**src/rtl/fp_div_pkg.sv**
```systemverilog
// Shared types and helpers for the iterative floating-point divider.
// Word builders work on a 64-bit container; callers truncate to their word width.
package fp_div_pkg;

  localparam int MAX_W = 64;
  typedef logic [MAX_W-1:0] fp_word_t;

  typedef enum logic [1:0] {IDLE, ITER, NORM, DONE} state_e;
  typedef enum logic [1:0] {CLS_ZERO, CLS_NORMAL, CLS_INF, CLS_NAN} fp_class_e;

  localparam int FLAG_INVALID   = 3;
  localparam int FLAG_DIV_ZERO  = 2;
  localparam int FLAG_OVERFLOW  = 1;
  localparam int FLAG_UNDERFLOW = 0;

  function automatic fp_word_t fp_field_mask(input int width);
    return (fp_word_t'(1) << width) - fp_word_t'(1);
  endfunction

  function automatic fp_word_t fp_make_qnan(input int exp_w, input int man_w);
    return (fp_field_mask(exp_w) << man_w) | (fp_word_t'(1) << (man_w - 1));
  endfunction

  function automatic fp_word_t fp_make_inf(input logic sign, input int exp_w, input int man_w);
    return (fp_word_t'(sign) << (exp_w + man_w)) | (fp_field_mask(exp_w) << man_w);
  endfunction

  function automatic fp_word_t fp_make_zero(input logic sign, input int exp_w, input int man_w);
    return fp_word_t'(sign) << (exp_w + man_w);
  endfunction

  // Denormals (exponent 0, fraction nonzero) classify as zero: they are flushed.
  function automatic fp_class_e fp_classify(input fp_word_t word, input int exp_w, input int man_w);
    fp_word_t e_fld;
    fp_word_t f_fld;
    e_fld = (word >> man_w) & fp_field_mask(exp_w);
    f_fld = word & fp_field_mask(man_w);
    if (e_fld == '0) return CLS_ZERO;
    if (e_fld != fp_field_mask(exp_w)) return CLS_NORMAL;
    return (f_fld == '0) ? CLS_INF : CLS_NAN;
  endfunction

endpackage

```
**src/rtl/fp_div_mant_iter.sv**
```systemverilog
// Restoring divider for normalised mantissas {1,frac}: one quotient bit per cycle,
// MAN_W+2 bits MSB first (integer bit, then MAN_W+1 fraction bits).
module fp_div_mant_iter #(
  parameter int MAN_W = 23
) (
  input  logic             clk,
  input  logic             rst,
  input  logic             start,
  input  logic [MAN_W:0]   dividend,
  input  logic [MAN_W:0]   divisor,
  output logic             busy,
  output logic             done,
  output logic [MAN_W+1:0] quot
);

  localparam int QW    = MAN_W + 2;
  localparam int CNT_W = $clog2(QW + 1);

  logic [MAN_W+1:0] rem_reg;
  logic [MAN_W:0]   div_reg;
  logic [QW-1:0]    quot_reg;
  logic [CNT_W-1:0] cnt_reg;
  logic             busy_reg;
  logic             done_reg;

  logic [MAN_W+1:0] div_ext;
  logic [MAN_W+1:0] rem_step;
  logic [MAN_W+1:0] rem_next;
  logic             ge;

  // The remainder stays below the divisor after each step, so the doubled
  // remainder never overflows MAN_W+2 bits.
  always_comb begin
    div_ext  = {1'b0, div_reg};
    ge       = (rem_reg >= div_ext);
    rem_step = ge ? (rem_reg - div_ext) : rem_reg;
    rem_next = {rem_step[MAN_W:0], 1'b0};
  end

  always_ff @(posedge clk or negedge rst) begin
    if (!rst) begin
      rem_reg  <= '0;
      div_reg  <= '0;
      quot_reg <= '0;
      cnt_reg  <= '0;
      busy_reg <= 1'b0;
      done_reg <= 1'b0;
    end else begin
      done_reg <= 1'b0;
      if (start) begin
        rem_reg  <= {1'b0, dividend};
        div_reg  <= divisor;
        quot_reg <= '0;
        cnt_reg  <= CNT_W'(QW);
        busy_reg <= 1'b1;
      end else if (busy_reg) begin
        rem_reg  <= rem_next;
        quot_reg <= {quot_reg[QW-2:0], ge};
        cnt_reg  <= cnt_reg - CNT_W'(1);
        if (cnt_reg == CNT_W'(1)) begin
          busy_reg <= 1'b0;
          done_reg <= 1'b1;
        end
      end
    end
  end

  assign busy = busy_reg;
  assign done = done_reg;
  assign quot = quot_reg;

endmodule

```
**src/rtl/fp_div_iter.sv**
```systemverilog
// Handshaked iterative floating-point divider / reciprocal unit with IEEE
// special-case handling, truncating rounding and flush-to-zero.
module fp_div_iter
  import fp_div_pkg::*;
#(
  parameter int EXP_W = 8,
  parameter int MAN_W = 23
) (
  input  logic                     clk,
  input  logic                     rst,
  input  logic                     in_val,
  output logic                     in_rdy,
  input  logic                     recip_mode,
  input  logic [EXP_W+MAN_W:0]     num,
  input  logic [EXP_W+MAN_W:0]     den,
  output logic                     out_val,
  input  logic                     out_rdy,
  output logic [EXP_W+MAN_W:0]     quo,
  output logic [3:0]               flags
);

  localparam int W    = 1 + EXP_W + MAN_W;
  localparam int BIAS = (2 ** (EXP_W - 1)) - 1;
  localparam int EW   = EXP_W + 2;
  localparam logic signed [EW-1:0] EXP_MAX = EW'((2 ** EXP_W) - 1);
  localparam logic signed [EW-1:0] EXP_MIN = EW'(1);
  localparam logic [W-1:0] ONE_WORD = {1'b0, EXP_W'(BIAS), {MAN_W{1'b0}}};

  state_e state_reg, state_next;

  logic                 sign_reg;
  logic signed [EW-1:0] exp_reg;
  logic                 spec_reg;
  logic [W-1:0]         spec_word_reg;
  logic [3:0]           spec_flags_reg;
  logic [W-1:0]         quo_reg;
  logic [3:0]           flags_reg;

  logic                 accept;
  logic [W-1:0]         num_eff;
  fp_class_e            cls_n, cls_d;
  logic                 sign_q;
  logic signed [EW-1:0] exp_base;
  logic                 spec_hit;
  logic [W-1:0]         spec_word;
  logic [3:0]           spec_flags;

  logic                 core_busy;
  logic                 core_done;
  logic [MAN_W+1:0]     core_quot;

  logic                 q_msb;
  logic [MAN_W-1:0]     norm_frac;
  logic signed [EW-1:0] exp_fin;
  logic [W-1:0]         res_word;
  logic [3:0]           res_flags;

  assign accept = in_val && (state_reg == IDLE);

  // Operand decode at accept; special results are decided here and latched.
  always_comb begin
    num_eff    = recip_mode ? ONE_WORD : num;
    cls_n      = fp_classify(fp_word_t'(num_eff), EXP_W, MAN_W);
    cls_d      = fp_classify(fp_word_t'(den), EXP_W, MAN_W);
    sign_q     = num_eff[W-1] ^ den[W-1];
    exp_base   = EW'(num_eff[W-2 -: EXP_W]) - EW'(den[W-2 -: EXP_W]) + EW'(BIAS);
    spec_hit   = 1'b1;
    spec_word  = '0;
    spec_flags = '0;
    if (cls_n == CLS_NAN || cls_d == CLS_NAN ||
        (cls_n == CLS_ZERO && cls_d == CLS_ZERO) ||
        (cls_n == CLS_INF && cls_d == CLS_INF)) begin
      spec_word                = W'(fp_make_qnan(EXP_W, MAN_W));
      spec_flags[FLAG_INVALID] = 1'b1;
    end else if (cls_n == CLS_NORMAL && cls_d == CLS_ZERO) begin
      spec_word                 = W'(fp_make_inf(sign_q, EXP_W, MAN_W));
      spec_flags[FLAG_DIV_ZERO] = 1'b1;
    end else if (cls_n == CLS_INF) begin
      spec_word = W'(fp_make_inf(sign_q, EXP_W, MAN_W));
    end else if (cls_n == CLS_ZERO || cls_d == CLS_INF) begin
      spec_word = W'(fp_make_zero(sign_q, EXP_W, MAN_W));
    end else begin
      spec_hit = 1'b0;
    end
  end

  fp_div_mant_iter #(
    .MAN_W(MAN_W)
  ) u_mant (
    .clk      (clk),
    .rst      (rst),
    .start    (accept),
    .dividend ({1'b1, num_eff[MAN_W-1:0]}),
    .divisor  ({1'b1, den[MAN_W-1:0]}),
    .busy     (core_busy),
    .done     (core_done),
    .quot     (core_quot)
  );

  // Quotient lies in [0.5,2); a clear MSB means one normalising shift.
  always_comb begin
    q_msb     = core_quot[MAN_W+1];
    norm_frac = q_msb ? core_quot[MAN_W:1] : core_quot[MAN_W-1:0];
    exp_fin   = q_msb ? exp_reg : (exp_reg - EW'(1));
    res_word  = {sign_reg, exp_fin[EXP_W-1:0], norm_frac};
    res_flags = '0;
    if (spec_reg) begin
      res_word  = spec_word_reg;
      res_flags = spec_flags_reg;
    end else if (exp_fin >= EXP_MAX) begin
      res_word                 = W'(fp_make_inf(sign_reg, EXP_W, MAN_W));
      res_flags[FLAG_OVERFLOW] = 1'b1;
    end else if (exp_fin < EXP_MIN) begin
      res_word                  = W'(fp_make_zero(sign_reg, EXP_W, MAN_W));
      res_flags[FLAG_UNDERFLOW] = 1'b1;
    end
  end

  always_ff @(posedge clk or negedge rst) begin
    if (!rst) state_reg <= IDLE;
    else      state_reg <= state_next;
  end

  always_comb begin
    state_next = state_reg;
    in_rdy     = 1'b0;
    out_val    = 1'b0;
    case (state_reg)
      IDLE: begin
        in_rdy = 1'b1;
        if (in_val) state_next = ITER;
      end
      ITER: if (core_done && !core_busy) state_next = NORM;
      NORM: state_next = DONE;
      DONE: begin
        out_val = 1'b1;
        if (out_rdy) state_next = IDLE;
      end
      default: state_next = IDLE;
    endcase
  end

  always_ff @(posedge clk or negedge rst) begin
    if (!rst) begin
      sign_reg       <= 1'b0;
      exp_reg        <= '0;
      spec_reg       <= 1'b0;
      spec_word_reg  <= '0;
      spec_flags_reg <= '0;
      quo_reg        <= '0;
      flags_reg      <= '0;
    end else begin
      if (accept) begin
        sign_reg       <= sign_q;
        exp_reg        <= exp_base;
        spec_reg       <= spec_hit;
        spec_word_reg  <= spec_word;
        spec_flags_reg <= spec_flags;
      end
      if (state_reg == NORM) begin
        quo_reg   <= res_word;
        flags_reg <= res_flags;
      end
    end
  end

  assign quo   = quo_reg;
  assign flags = flags_reg;

endmodule

```
**config.mk**
```make
export PLATFORM = ihp-sg13g2
export DESIGN_NAME = fp_div_iter
export DESIGN_NICKNAME = d
export VERILOG_FILES = /design/src/rtl/fp_div_pkg.sv /design/src/rtl/fp_div_mant_iter.sv /design/src/rtl/fp_div_iter.sv
export SDC_FILE = /design/constraint.sdc
export NUM_CORES = 1
export LEC_CHECK = 0
export BUFFER_PORTS_ARGS = -buffer_cell sg13g2_buf_2
export CELL_PAD_IN_SITES_DETAIL_PLACEMENT = 0
export CELL_PAD_IN_SITES_GLOBAL_PLACEMENT = 1
export CORE_ASPECT_RATIO = 1.1
export CORE_MARGIN = 22
export CORE_UTILIZATION = 40
export DETAILED_ROUTE_END_ITERATION = 10
export PLACE_DENSITY = 0.86
export SYNTH_ARGS = -nofsm -noshare
export SYNTH_HDL_FRONTEND = slang
export SYNTH_HIERARCHICAL = 1
export SYNTH_SLANG_ARGS = --single-unit
```
**constraint.sdc**
```tcl
create_clock -name clk -period 1.95 [get_ports clk]
set_clock_uncertainty 0.15 [all_clocks]
set_input_delay 0.39 -clock clk [delete_from_list [all_inputs] [get_ports clk]]
set_output_delay 0.39 -clock clk [all_outputs]
set_load 0.02 [all_outputs]
```
**ihp-sg13g2_excerpts/config.mk**
```make
# From ihp-sg13g2/config.mk (excerpt)
# A value set with ?= is a default, which the design's own settings replace.
export DONT_USE_CELLS += \
sg13g2_lgcp_1 \
sg13g2_sighold \
sg13g2_slgcp_1 \
sg13g2_dfrbp_2
export IO_PLACER_V ?= Metal2
export IO_PLACER_H ?= Metal3
export CORE_MARGIN ?= 17.5
export PLACE_DENSITY ?= 0.65
export MIN_ROUTING_LAYER    ?= Metal2
export MAX_ROUTING_LAYER    ?= Metal5
```
**ihp-sg13g2_excerpts/tech.lef**
```lef
# From ihp-sg13g2/lef/sg13g2_tech.lef (excerpt)
LAYER Metal2
  TYPE ROUTING ;
  DIRECTION VERTICAL ;
  PITCH 0.48 ;
  WIDTH 0.20 ;
END Metal2
LAYER Metal3
  TYPE ROUTING ;
  DIRECTION HORIZONTAL ;
  PITCH 0.42 ;
  WIDTH 0.20 ;
END Metal3
LAYER Metal4
  TYPE ROUTING ;
  DIRECTION VERTICAL ;
  PITCH 0.48 ;
  WIDTH 0.20 ;
END Metal4
LAYER Metal5
  TYPE ROUTING ;
  DIRECTION HORIZONTAL ;
  PITCH 0.42 ;
  WIDTH 0.20 ;
END Metal5
# From ihp-sg13g2/lef/sg13g2_stdcell.lef (excerpt)
SITE CoreSite
  CLASS CORE ;
  SIZE 0.48 BY 3.78 ;
END CoreSite
```
**ihp-sg13g2_excerpts/setRC.tcl**
```tcl
# From ihp-sg13g2/setRC.tcl (excerpt)
# Resistance in kohm and capacitance in pF, per um of wire. Final timing uses extracted values instead.
set_layer_rc -layer Metal2 -resistance 2.53519E-03 -capacitance 1.69121E-04
set_layer_rc -layer Metal3 -resistance 1.54329E-03 -capacitance 1.82832E-04
set_layer_rc -layer Metal4 -resistance 6.31424E-04 -capacitance 1.66454E-04
set_layer_rc -layer Metal5 -resistance 6.84051E-04 -capacitance 8.57431E-05
set_wire_rc -signal -resistance 2.07259E-03 -capacitance 1.73072E-04
set_wire_rc -clock -resistance 2.48603E-03 -capacitance 1.44812E-04
```
**ihp-sg13g2_excerpts/cells.lib**
```liberty
/* Excerpt of the cell library that the flow read, with its values unchanged. It holds, for a
   selection of cell families, the type with the most total area after synthesis (run 1). It also
   covers part of the worst setup path after layout (run 1). Some of that path's arcs have their
   delay table, with only the index points near the path's slews and loads. Where several tables fit
   an arc's edges, the slowest sets its delay; tables that set no delay on this path are left out.
   Other cells, attributes and tables are omitted. */
/* ihp-sg13g2/lib/sg13g2_stdcell_typ_1p20V_25C.lib */
library (sg13g2_stdcell_typ_1p20V_25C) {
  delay_model : table_lookup;
  capacitive_load_unit (1,pf);
  leakage_power_unit : "1pW";
  time_unit : "1ns";
  voltage_unit : "1V";
  nom_temperature : 25;
  nom_voltage : 1.2;
  operating_conditions (sg13g2_stdcell_typ_1p20V_25C) {
    process : 1;
    temperature : 25;
    voltage : 1.2;
  }
  lu_table_template (TIMING_DELAY_7x7ds1) {
    variable_1 : input_net_transition;
    variable_2 : total_output_net_capacitance;
  }
  cell (sg13g2_a21oi_1) {
    area : 9.072;
    cell_leakage_power : 114.477;
    pin (Y) {
      direction : "output";
      function : "!((A1*A2)+B1)";
    }
    pin (A1) {
      direction : "input";
      capacitance : 0.00301392;
    }
    pin (A2) {
      direction : "input";
      capacitance : 0.00304949;
    }
    pin (B1) {
      direction : "input";
      capacitance : 0.00287829;
    }
  }
  cell (sg13g2_a221oi_1) {
    area : 14.5152;
    pin (Y) {
      direction : "output";
      function : "!((A1*A2)+(B1*B2)+C1)";
      timing () {
        related_pin : "B2";
        timing_sense : negative_unate;
        timing_type : combinational;
        when : "(A1 * !A2 * B1 * !C1)";
        cell_rise (TIMING_DELAY_7x7ds1) {
          index_1 ("0.0186, 0.0966");
          index_2 ("0.001, 0.0234, 0.039");
          values ( \
            "0.107336, 0.3069, 0.444153", \
            "0.136267, 0.33759, 0.475176" \
          );
        }
      }
    }
    pin (A1) {
      direction : "input";
      capacitance : 0.00296655;
    }
    pin (A2) {
      direction : "input";
      capacitance : 0.00300247;
    }
    pin (B1) {
      direction : "input";
      capacitance : 0.00292453;
    }
    pin (B2) {
      direction : "input";
      capacitance : 0.00302059;
    }
    pin (C1) {
      direction : "input";
      capacitance : 0.0028559;
    }
  }
  cell (sg13g2_buf_2) {
    area : 9.072;
    pin (X) {
      direction : "output";
      function : "A";
      timing () {
        related_pin : "A";
        timing_sense : positive_unate;
        timing_type : combinational;
        cell_fall (TIMING_DELAY_7x7ds1) {
          index_1 ("0.0186, 0.0966");
          index_2 ("0.001, 0.0468");
          values ( \
            "0.0610477, 0.122568", \
            "0.0973287, 0.160149" \
          );
        }
      }
    }
    pin (A) {
      direction : "input";
      capacitance : 0.00261926;
    }
  }
  cell (sg13g2_dfrbpq_1) {
    area : 48.9888;
    cell_leakage_power : 510.516;
    pin (Q) {
      direction : "output";
      function : "IQ";
    }
    pin (CLK) {
      direction : "input";
      capacitance : 0.00276968;
    }
    pin (D) {
      direction : "input";
      capacitance : 0.00141962;
    }
    pin (RESET_B) {
      direction : "input";
      capacitance : 0.00508666;
    }
    ff (IQ,IQN) {
      clear : "RESET_B'";
      clocked_on : "CLK";
      next_state : "D";
    }
  }
  cell (sg13g2_nand2_1) {
    area : 7.2576;
    cell_leakage_power : 81.2456;
    pin (Y) {
      direction : "output";
      function : "!(A*B)";
    }
    pin (A) {
      direction : "input";
      capacitance : 0.00288593;
    }
    pin (B) {
      direction : "input";
      capacitance : 0.00297812;
    }
  }
  cell (sg13g2_nand4_1) {
    area : 10.8864;
    pin (Y) {
      direction : "output";
      function : "!(A*B*C*D)";
      timing () {
        related_pin : "B";
        timing_sense : negative_unate;
        timing_type : combinational;
        cell_fall (TIMING_DELAY_7x7ds1) {
          index_1 ("0.0186, 0.0966");
          index_2 ("0.001, 0.0234");
          values ( \
            "0.0712232, 0.249198", \
            "0.0971045, 0.281225" \
          );
        }
      }
    }
    pin (A) {
      direction : "input";
      capacitance : 0.00287103;
    }
    pin (B) {
      direction : "input";
      capacitance : 0.00301034;
    }
    pin (C) {
      direction : "input";
      capacitance : 0.00302907;
    }
    pin (D) {
      direction : "input";
      capacitance : 0.00299934;
    }
  }
  cell (sg13g2_nor2b_2) {
    area : 12.7008;
    pin (Y) {
      direction : "output";
      function : "!(A+!B_N)";
      timing () {
        related_pin : "B_N";
        timing_sense : positive_unate;
        timing_type : combinational;
        cell_fall (TIMING_DELAY_7x7ds1) {
          index_1 ("0.0186, 0.0966");
          index_2 ("0.001, 0.0468");
          values ( \
            "0.0700496, 0.129777", \
            "0.10684, 0.167617" \
          );
        }
      }
    }
    pin (A) {
      direction : "input";
      capacitance : 0.00567165;
    }
    pin (B_N) {
      direction : "input";
      capacitance : 0.00268047;
    }
  }
  cell (sg13g2_o21ai_1) {
    area : 9.072;
    cell_leakage_power : 126.64;
    pin (Y) {
      direction : "output";
      function : "!((A1+A2)*B1)";
      timing () {
        related_pin : "B1";
        timing_sense : negative_unate;
        timing_type : combinational;
        when : "(!A1 * A2)";
        cell_rise (TIMING_DELAY_7x7ds1) {
          index_1 ("0.0186, 0.0966");
          index_2 ("0.001, 0.0234");
          values ( \
            "0.0262113, 0.103863", \
            "0.049992, 0.147256" \
          );
        }
      }
    }
    pin (A1) {
      direction : "input";
      capacitance : 0.00337155;
    }
    pin (A2) {
      direction : "input";
      capacitance : 0.0033406;
    }
    pin (B1) {
      direction : "input";
      capacitance : 0.00320963;
    }
  }
  cell (sg13g2_xnor2_1) {
    area : 14.5152;
    pin (Y) {
      direction : "output";
      function : "!(A^B)";
      timing () {
        related_pin : "B";
        timing_sense : non_unate;
        timing_type : combinational;
        cell_rise (TIMING_DELAY_7x7ds1) {
          index_1 ("0.174, 0.3294");
          index_2 ("0.001, 0.0234");
          values ( \
            "0.0931871, 0.250497", \
            "0.117208, 0.310498" \
          );
        }
      }
    }
    pin (A) {
      direction : "input";
      capacitance : 0.00562179;
    }
    pin (B) {
      direction : "input";
      capacitance : 0.00508831;
    }
  }
}
```
### Use of the excerpt's cells after synthesis (run 1)

Cells by type:

| cell | number | area (µm²) |
|---|---|---|
| dfrbpq_1 | 135 | 6613.5 |
| nand2_1 | 161 | 1168.5 |
| o21ai_1 | 120 | 1088.6 |
| a21oi_1 | 94 | 852.8 |
| a221oi_1 | 27 | 391.9 |
| xnor2_1 | 27 | 391.9 |
| nand4_1 | 20 | 217.7 |
| buf_2 | 9 | 81.6 |
| nor2b_2 | 1 | 12.7 |
| types not in the excerpt (32) | 584 | 5834.1 |
| all cells | 1178 | 16653.3 |

### Slew, load and delay along the final worst setup path (run 1)

With extracted wires. A load is pins plus wire; the timer also models wire resistance, so a delay can differ from the table's value at that load.

| launch | value |
|---|---|
| kind | reg-to-reg |
| clock arrival at the launching flip-flop | 0.3640 ns |

Arcs:

| cell | arc | transitions | input wire delay (ns) | slew at the input (ns) | fanout | load (pF) | arc delay (ns) | arrival at the output (ns) |
|---|---|---|---|---|---|---|---|---|
| dfrbpq_1 | CLK to Q | rise to fall | 0.0000 | 0.0254 | 2 | 0.0071 | 0.1724 | 0.5364 |
| nor2b_2 | B_N to Y | fall to fall | 0.0000 | 0.0309 | 3 | 0.0169 | 0.0966 | 0.6330 |
| a221oi_1 | B2 to Y | fall to rise | 0.0003 | 0.0424 | 2 | 0.0121 | 0.2156 | 0.8488 |
| a221oi_1 | A2 to Y | rise to fall | 0.0001 | 0.2114 | 1 | 0.0030 | 0.1314 | 0.9803 |
| nand2b_2 | A_N to Y | fall to fall | 0.0000 | 0.0887 | 2 | 0.0171 | 0.1548 | 1.1351 |
| buf_2 | A to X | fall to fall | 0.0006 | 0.0856 | 2 | 0.0104 | 0.1050 | 1.2407 |
| o21ai_1 | B1 to Y | fall to rise | 0.0002 | 0.0304 | 5 | 0.0183 | 0.0921 | 1.3330 |
| buf_1 | A to X | rise to rise | 0.0002 | 0.2089 | 1 | 0.0048 | 0.1218 | 1.4549 |
| a22oi_1 | A2 to Y | rise to fall | 0.0001 | 0.0361 | 1 | 0.0121 | 0.1028 | 1.5578 |
| nor4_2 | C to Y | fall to rise | 0.0002 | 0.1027 | 1 | 0.0142 | 0.1964 | 1.7545 |
| xnor2_1 | B to Y | rise to rise | 0.0003 | 0.1794 | 3 | 0.0128 | 0.1772 | 1.9320 |
| a21o_1 | A2 to X | rise to rise | 0.0001 | 0.1496 | 1 | 0.0054 | 0.1488 | 2.0809 |
| nand4_1 | B to Y | rise to fall | 0.0000 | 0.0407 | 1 | 0.0053 | 0.1133 | 2.1942 |
| nand3_1 | A to Y | fall to rise | 0.0000 | 0.1091 | 1 | 0.0033 | 0.0600 | 2.2543 |

| end of the path | value |
|---|---|
| arrival time | 2.2544 ns |
| data required time | 2.0447 ns |
| slack | -0.2096 ns |

==> results of run 1 <==
==> repair_timing <==
action,4_1_cts,5_1_grt
gates resized for setup,18,17
endpoints found under the hold margin,0,0
setup endpoints to repair,25,25
pin swaps,43,27
setup buffers,15,13
==> through the flow <==
step                      instances  TNS [ns]  worst slack, ns  area [um^2]    util
after floorplan                1179   -0.2682          -0.1290        16670       -
after detailed placement       1492    -2.428          -0.1969        18890  0.4591
final                          1574    -2.868          -0.2096        20820  0.5059
after global routing           1574    -6.669          -0.3474        20820  0.5059
after global placement         1492    -1.642          -0.1704        18890  0.4591
after CTS                      1561   -0.8388         -0.09660        20620  0.5011
==> where the power goes <==
group          internal, W  switching [W]
Clock              0.00244        0.00105
Combinational      0.00336        0.00392
Sequential         0.00540       0.000620
Total               0.0112        0.00559
==> cell usage after synthesis (28+ instances only) <==
| cell type | instances |
|---|---|
| buf_1 | 57 |
| nand2b_1 | 41 |
| nor3_1 | 32 |
| dfrbpq_1 | 135 |
| nor2_1 | 58 |
| nand2_1 | 161 |
| a21oi_1 | 94 |
| a22oi_1 | 28 |
| inv_1 | 54 |
| nand3_1 | 48 |
| o21ai_1 | 120 |
| nor2b_1 | 88 |
==> path summary, 6_finish.rpt <==
| kind | cells past startpoint | endpoint | slack [ns] |
|---|---|---|---|
| max in group asynchronous | 4 | quo[27] | 1.00 |
| worst max register to register | 13 | u_mant/rem_reg[14] | -0.21 |
| worst min register to register | 2 | quo[4] | 0.13 |
| worst max-delay path | 13 | u_mant/rem_reg[14] | -0.21 |
| worst min-delay path | 3 | state_reg[0] | 0.06 |
| min in group asynchronous | 2 | u_mant/quot[1] | 0.26 |
==> final cells by class <==
type	count	area, um^2
Inverter	56	310.3
Fill cell	2433	20330
Timing Repair Buffer	431	3547
Sequential cell	135	6619
Multi-Input combinational cell	894	8785
Tie cell	2	14.52
Clock buffer	49	1504
Clock inverter	7	38.10
==> cells by family (layout without fill, tap and decap cells) <==
logic type,Yosys count,count (layout),share of synthesized area
and+or+nand+nor,541,541,0.2873
muxes,22,22,0.02397
other,1,2,0.0004358
AOI/OAI and AO/OA,292,292,0.1762
DFF,135,135,0.3971
buffers and inverters,148,543,0.08095
xor gates and xnor gates,39,39,0.03399
==> worst max-delay path, stage by stage (launching register included) <==
cell and delay, ns:
dfrbpq_1 0.17, nor2b_2 0.10, a221oi_1 0.22, a221oi_1 0.13, nand2b_2 0.15, buf_2 0.11
o21ai_1 0.09, buf_1 0.12, a22oi_1 0.10, nor4_2 0.20, xnor2_1 0.18, a21o_1 0.15
nand4_1 0.11, nand3_1 0.06
==> routing by layer <==
metal	global-route usage	up-vias	share of wire
Metal2	0.2128	4294	0.51
Metal1	-	4946	-
Metal4	0.002742	4	0.058
Metal5	0	-	0.00033
Metal3	0.1266	373	0.43
==> metrics, run 1 <==
CP startpoint u_mant/div_reg[0]; Largest register FFs 32; Metal4 routed wirelength 2262 um; Power, Total 0.01679 W; synth warn 4; # port buffers 106; GRT Util Overall 0.08283; Required @ worst endpoint 2.04 ns; H-tree levels 5; CTS max path bufs 3; commonest non-fill, non-tap cell in the layout buf_1; Post-Route WL 38990 um; failing checks max-fanout violations, negative setup slack; max-cap violations 0; gpl congestion 0.5492; synth top area cells dfrbpq_1, nand2_1, o21ai_1, a21oi_1, nor2b_1; Antenna Nets Post-Route 0; routed vias 9617; leakage power 1390 nW; Arr. time, crit path 2.25 ns; register area share after synthesis 0.3971; run status complete, but fails checks; count of cell types in the netlist 41; DP HPWL 30540 um; IO Count 107; crit path capture type register; Worst-Skew Late Latency 0.37 ns; worst-path fanout max 5; num tapcells 0; unrepaired setup endpoints after global routing true; clk sink count 135; WL Metal3 16810 um; CTS tree done; Reg-to-Reg Start u_mant/div_reg[0]; Final Max Tran Viols 0; core area 41150 um^2; register bit total from synthesis 135; pwr dens 806.7 nW/um^2; Initial Util 0.4047; final hold violation count 0; grt ovf 0; cell row count 56; Peak supply drop 0.01249 V; Hold Slack 0.06121 ns; share of cells above drive strength 1 0.1480; largest net degree at the start of global routing 17; full die area 61550 um^2; Hold Crit Start in_val; DRC 0; Setup CP Type reg -> reg; final setup vio count 25; initial antenna violation count 0; Die X-Extent 238.6 um; most frequent cells in the layout buf_1, nand2_1, dfrbpq_1, buf_2, o21ai_1; Num CTS Buffers 49; vias in the first global route 9281; Area Growth Syn to Fin 25.00%; max-fanout violation count 1; DIE HEIGHT 258.0 um; Slew @ Worst Pin 0.2907 ns; cell area after synthesis 16650 um^2; Slew headroom 0.8841; first-pass GRT wire length 60180 um; Tcrit/Tclk final 1.108; most common flop cell mapped by yosys dfrbpq_1; Pre-antenna DRT Iters 5; Fmax 463.0 MHz; Avg Cell Area, Syn 14.14 um^2; Metal2 WL 19900 um; Root Buffer buf_8; setup ws final -0.2096 ns; hold_buf cts 0; minimum clock period 2.160 ns; area share of the largest cell type after synthesis 0.3971; Reg clk slew, reported paths 0.03 ns; # diodes 0; cell taking the most area after synthesis dfrbpq_1; nature of the critical path startpoint register; WL per Instance 24.77 um; Net count, final 1638; Vias/cell 6.110; Syn Inst Count 1178; drt first-iter violations 591; Hold WC Path Type in -> reg
No activity file was read; power rests on OpenSTA's default activity.
==> inputs of run 2 (changes only) <==
Settings changed: ABC_AREA from default to 1.
==> metrics, run 2 <==
WL per Instance 22.20 um; share of cells above drive strength 1 0.1976; top-count cell post-synth nand2_1; cell row count 53; vias in the first global route 8003; crit path capture type register; grt ovf 0; crit path max-delay cell type o21ai_1; first-pass GRT wire length 50350 um; Vias/cell 5.570; gpl congestion 0.5383; register bit total from synthesis 135; synth warn 4; DIE HEIGHT 245.8 um; Slew headroom 0.8860; H-tree levels 5; Pre-antenna DRT Iters 5; area post-placement 16860 um^2; minimum clock period 2.559 ns; Crit path largest cell delay 0.18 ns; Root Buffer buf_8; Hold WC Path Type in -> reg; register area share after synthesis 0.4465; count of cell types in the netlist 34; Num CTS Buffers 49; initial antenna violation count 0; full die area 55930 um^2; GRT Util Overall 0.07583; Power, Total 0.01652 W; Setup CP Type reg -> reg; Avg Cell Area, Syn 14.57 um^2; # diodes 0; # port buffers 106; Antenna Nets Post-Route 0; Arr. time, crit path 2.65 ns; cell area after synthesis 14810 um^2; IO Count 107; Placed Cells 1289; core area 36730 um^2; Required @ worst endpoint 2.04 ns; final setup vio count 25; Net count, final 1500; DRC 0; clk sink count 135; cell area after layout 19310 um^2; commonest non-fill, non-tap cell in the layout buf_1; failing checks max-fanout violations, negative setup slack; most frequent cells in the layout buf_1, inv_1, nand2_1; Area Growth Syn to Fin 30.36%; CTS max path bufs 3; most common flop cell mapped by yosys dfrbpq_1; max-fanout violation count 1; Initial Util 0.4033; Worst-Skew Late Latency 0.37 ns; nature of the critical path startpoint register; leakage power 1213 nW; Syn Inst Count 1017; pwr dens 855.3 nW/um^2; Die X-Extent 227.5 um; Tcrit/Tclk final 1.312; CP dominant cell by count buf_1; Peak supply drop 0.02408 V; setup ws final -0.6088 ns; Largest register FFs 32; DP HPWL 23600 um; Reg clk slew, reported paths 0.03 ns; unrepaired setup endpoints after global routing true; final hold violation count 0; Fmax 390.8 MHz; drt first-iter violations 349; pre-CTS worst setup slack -0.5081 ns; Synth top cells by count nand2_1, inv_1, dfrbpq_1, o21ai_1, nor2_1; Post-Route WL 31910 um; CP bufs+invs 19; Finished Layout Cells 1437; run status complete, but fails checks; CTS tree done; area share of the largest cell type after synthesis 0.4465; cell taking the most area after synthesis dfrbpq_1; num tapcells 0; Final Max Tran Viols 0; routed vias 8004; max-cap violations 0; largest net degree at the start of global routing 17; CP top delay family buffers and inverters; Slew @ Worst Pin 0.2859 ns; worst-path fanout max 3; synth top area cells dfrbpq_1, nand2_1, o21ai_1, inv_1, mux2_1
## run 2: cell types whose count changed after synthesis, sizes merged, moves of 27 or more
| cell | delta |
|---|---|
| a21oi | -40 |
| a221oi | -27 |
| buf | -51 |
| inv | +96 |
| nor2 | +28 |
| nor2b | -65 |
## run 2: cells by family (layout without fill, tap and decap cells)
logic type,count (synthesis),in the layout,share of synthesized area
compound gates,214,214,0.1426
xor+xnor,47,47,0.04605
buf+inv,193,612,0.09897
flops,135,135,0.4465
mux,33,33,0.04042
other cells,1,2,0.0004899
simple gates,394,394,0.2250
## run 2: timing repair
| action | CTS | global route |
|---|---|---|
| setup buffers | 79 | 22 |
| pin swaps | 10 | 31 |
| endpoints found under the setup margin | 35 | 55 |
| hold buffers | 0 | 1 |
| resized for setup | 19 | 23 |
| hold endpoints to repair | 0 | 1 |
## run 2: area by class of cell
cell class | count | area, um^2
fillers | 2129 | 17420
flip-flops and latches | 135 | 6619
repair buffers | 403 | 3484
clock inverters | 7 | 38.10
inverters | 152 | 852.8
multi-input cells | 688 | 6793
tie cells | 2 | 14.52
clock buffers | 50 | 1511
## run 2: worst paths after layout
check,start,slack [ns],to,cells past startpoint
max,u_mant/div_reg[1],-0.61,u_mant/rem_reg[6],30
min,den[19],0.06,u_mant/div_reg[19],3
min in group asynchronous,rst,0.16,u_mant/div_reg[16],1
min reg2reg,flags[0],0.14,flags[0],2
max reg2reg,u_mant/div_reg[1],-0.61,u_mant/rem_reg[6],30
max in group asynchronous,rst,0.96,u_mant/quot[21],4
## run 2: through the flow
step                  util  hold slack [ns]  setup TNS [ns]
detailed placement  0.4591           0.1377          -11.95
finish              0.5257          0.05806          -12.88
global route        0.5257         0.009747          -19.59
CTS                 0.5191          0.02990          -9.985
floorplan                -           0.1175          -5.414
global placement    0.4591           0.1322          -10.26
## run 2: tightest hold or removal path: stages
cell	delay (ns)
buf_2	0.06
nand2_1	0.04
o21ai_1	0.04
## run 2: report_power, final
part	internal, W	switching (W)
Sequential	0.00546	0.000566
Clock	0.00244	0.00102
Combinational	0.00328	0.00375
## run 2: per-layer routing
layer | GRT usage | wire length (um) | vias up | share of wire
Metal5 | 0 | 6 | - | 0.00019
Metal4 | 0.002256 | 1160 | 2 | 0.036
Metal3 | 0.1153 | 13550 | 198 | 0.42
Metal2 | 0.1942 | 17190 | 3550 | 0.54
Metal1 | - | - | 4254 | -
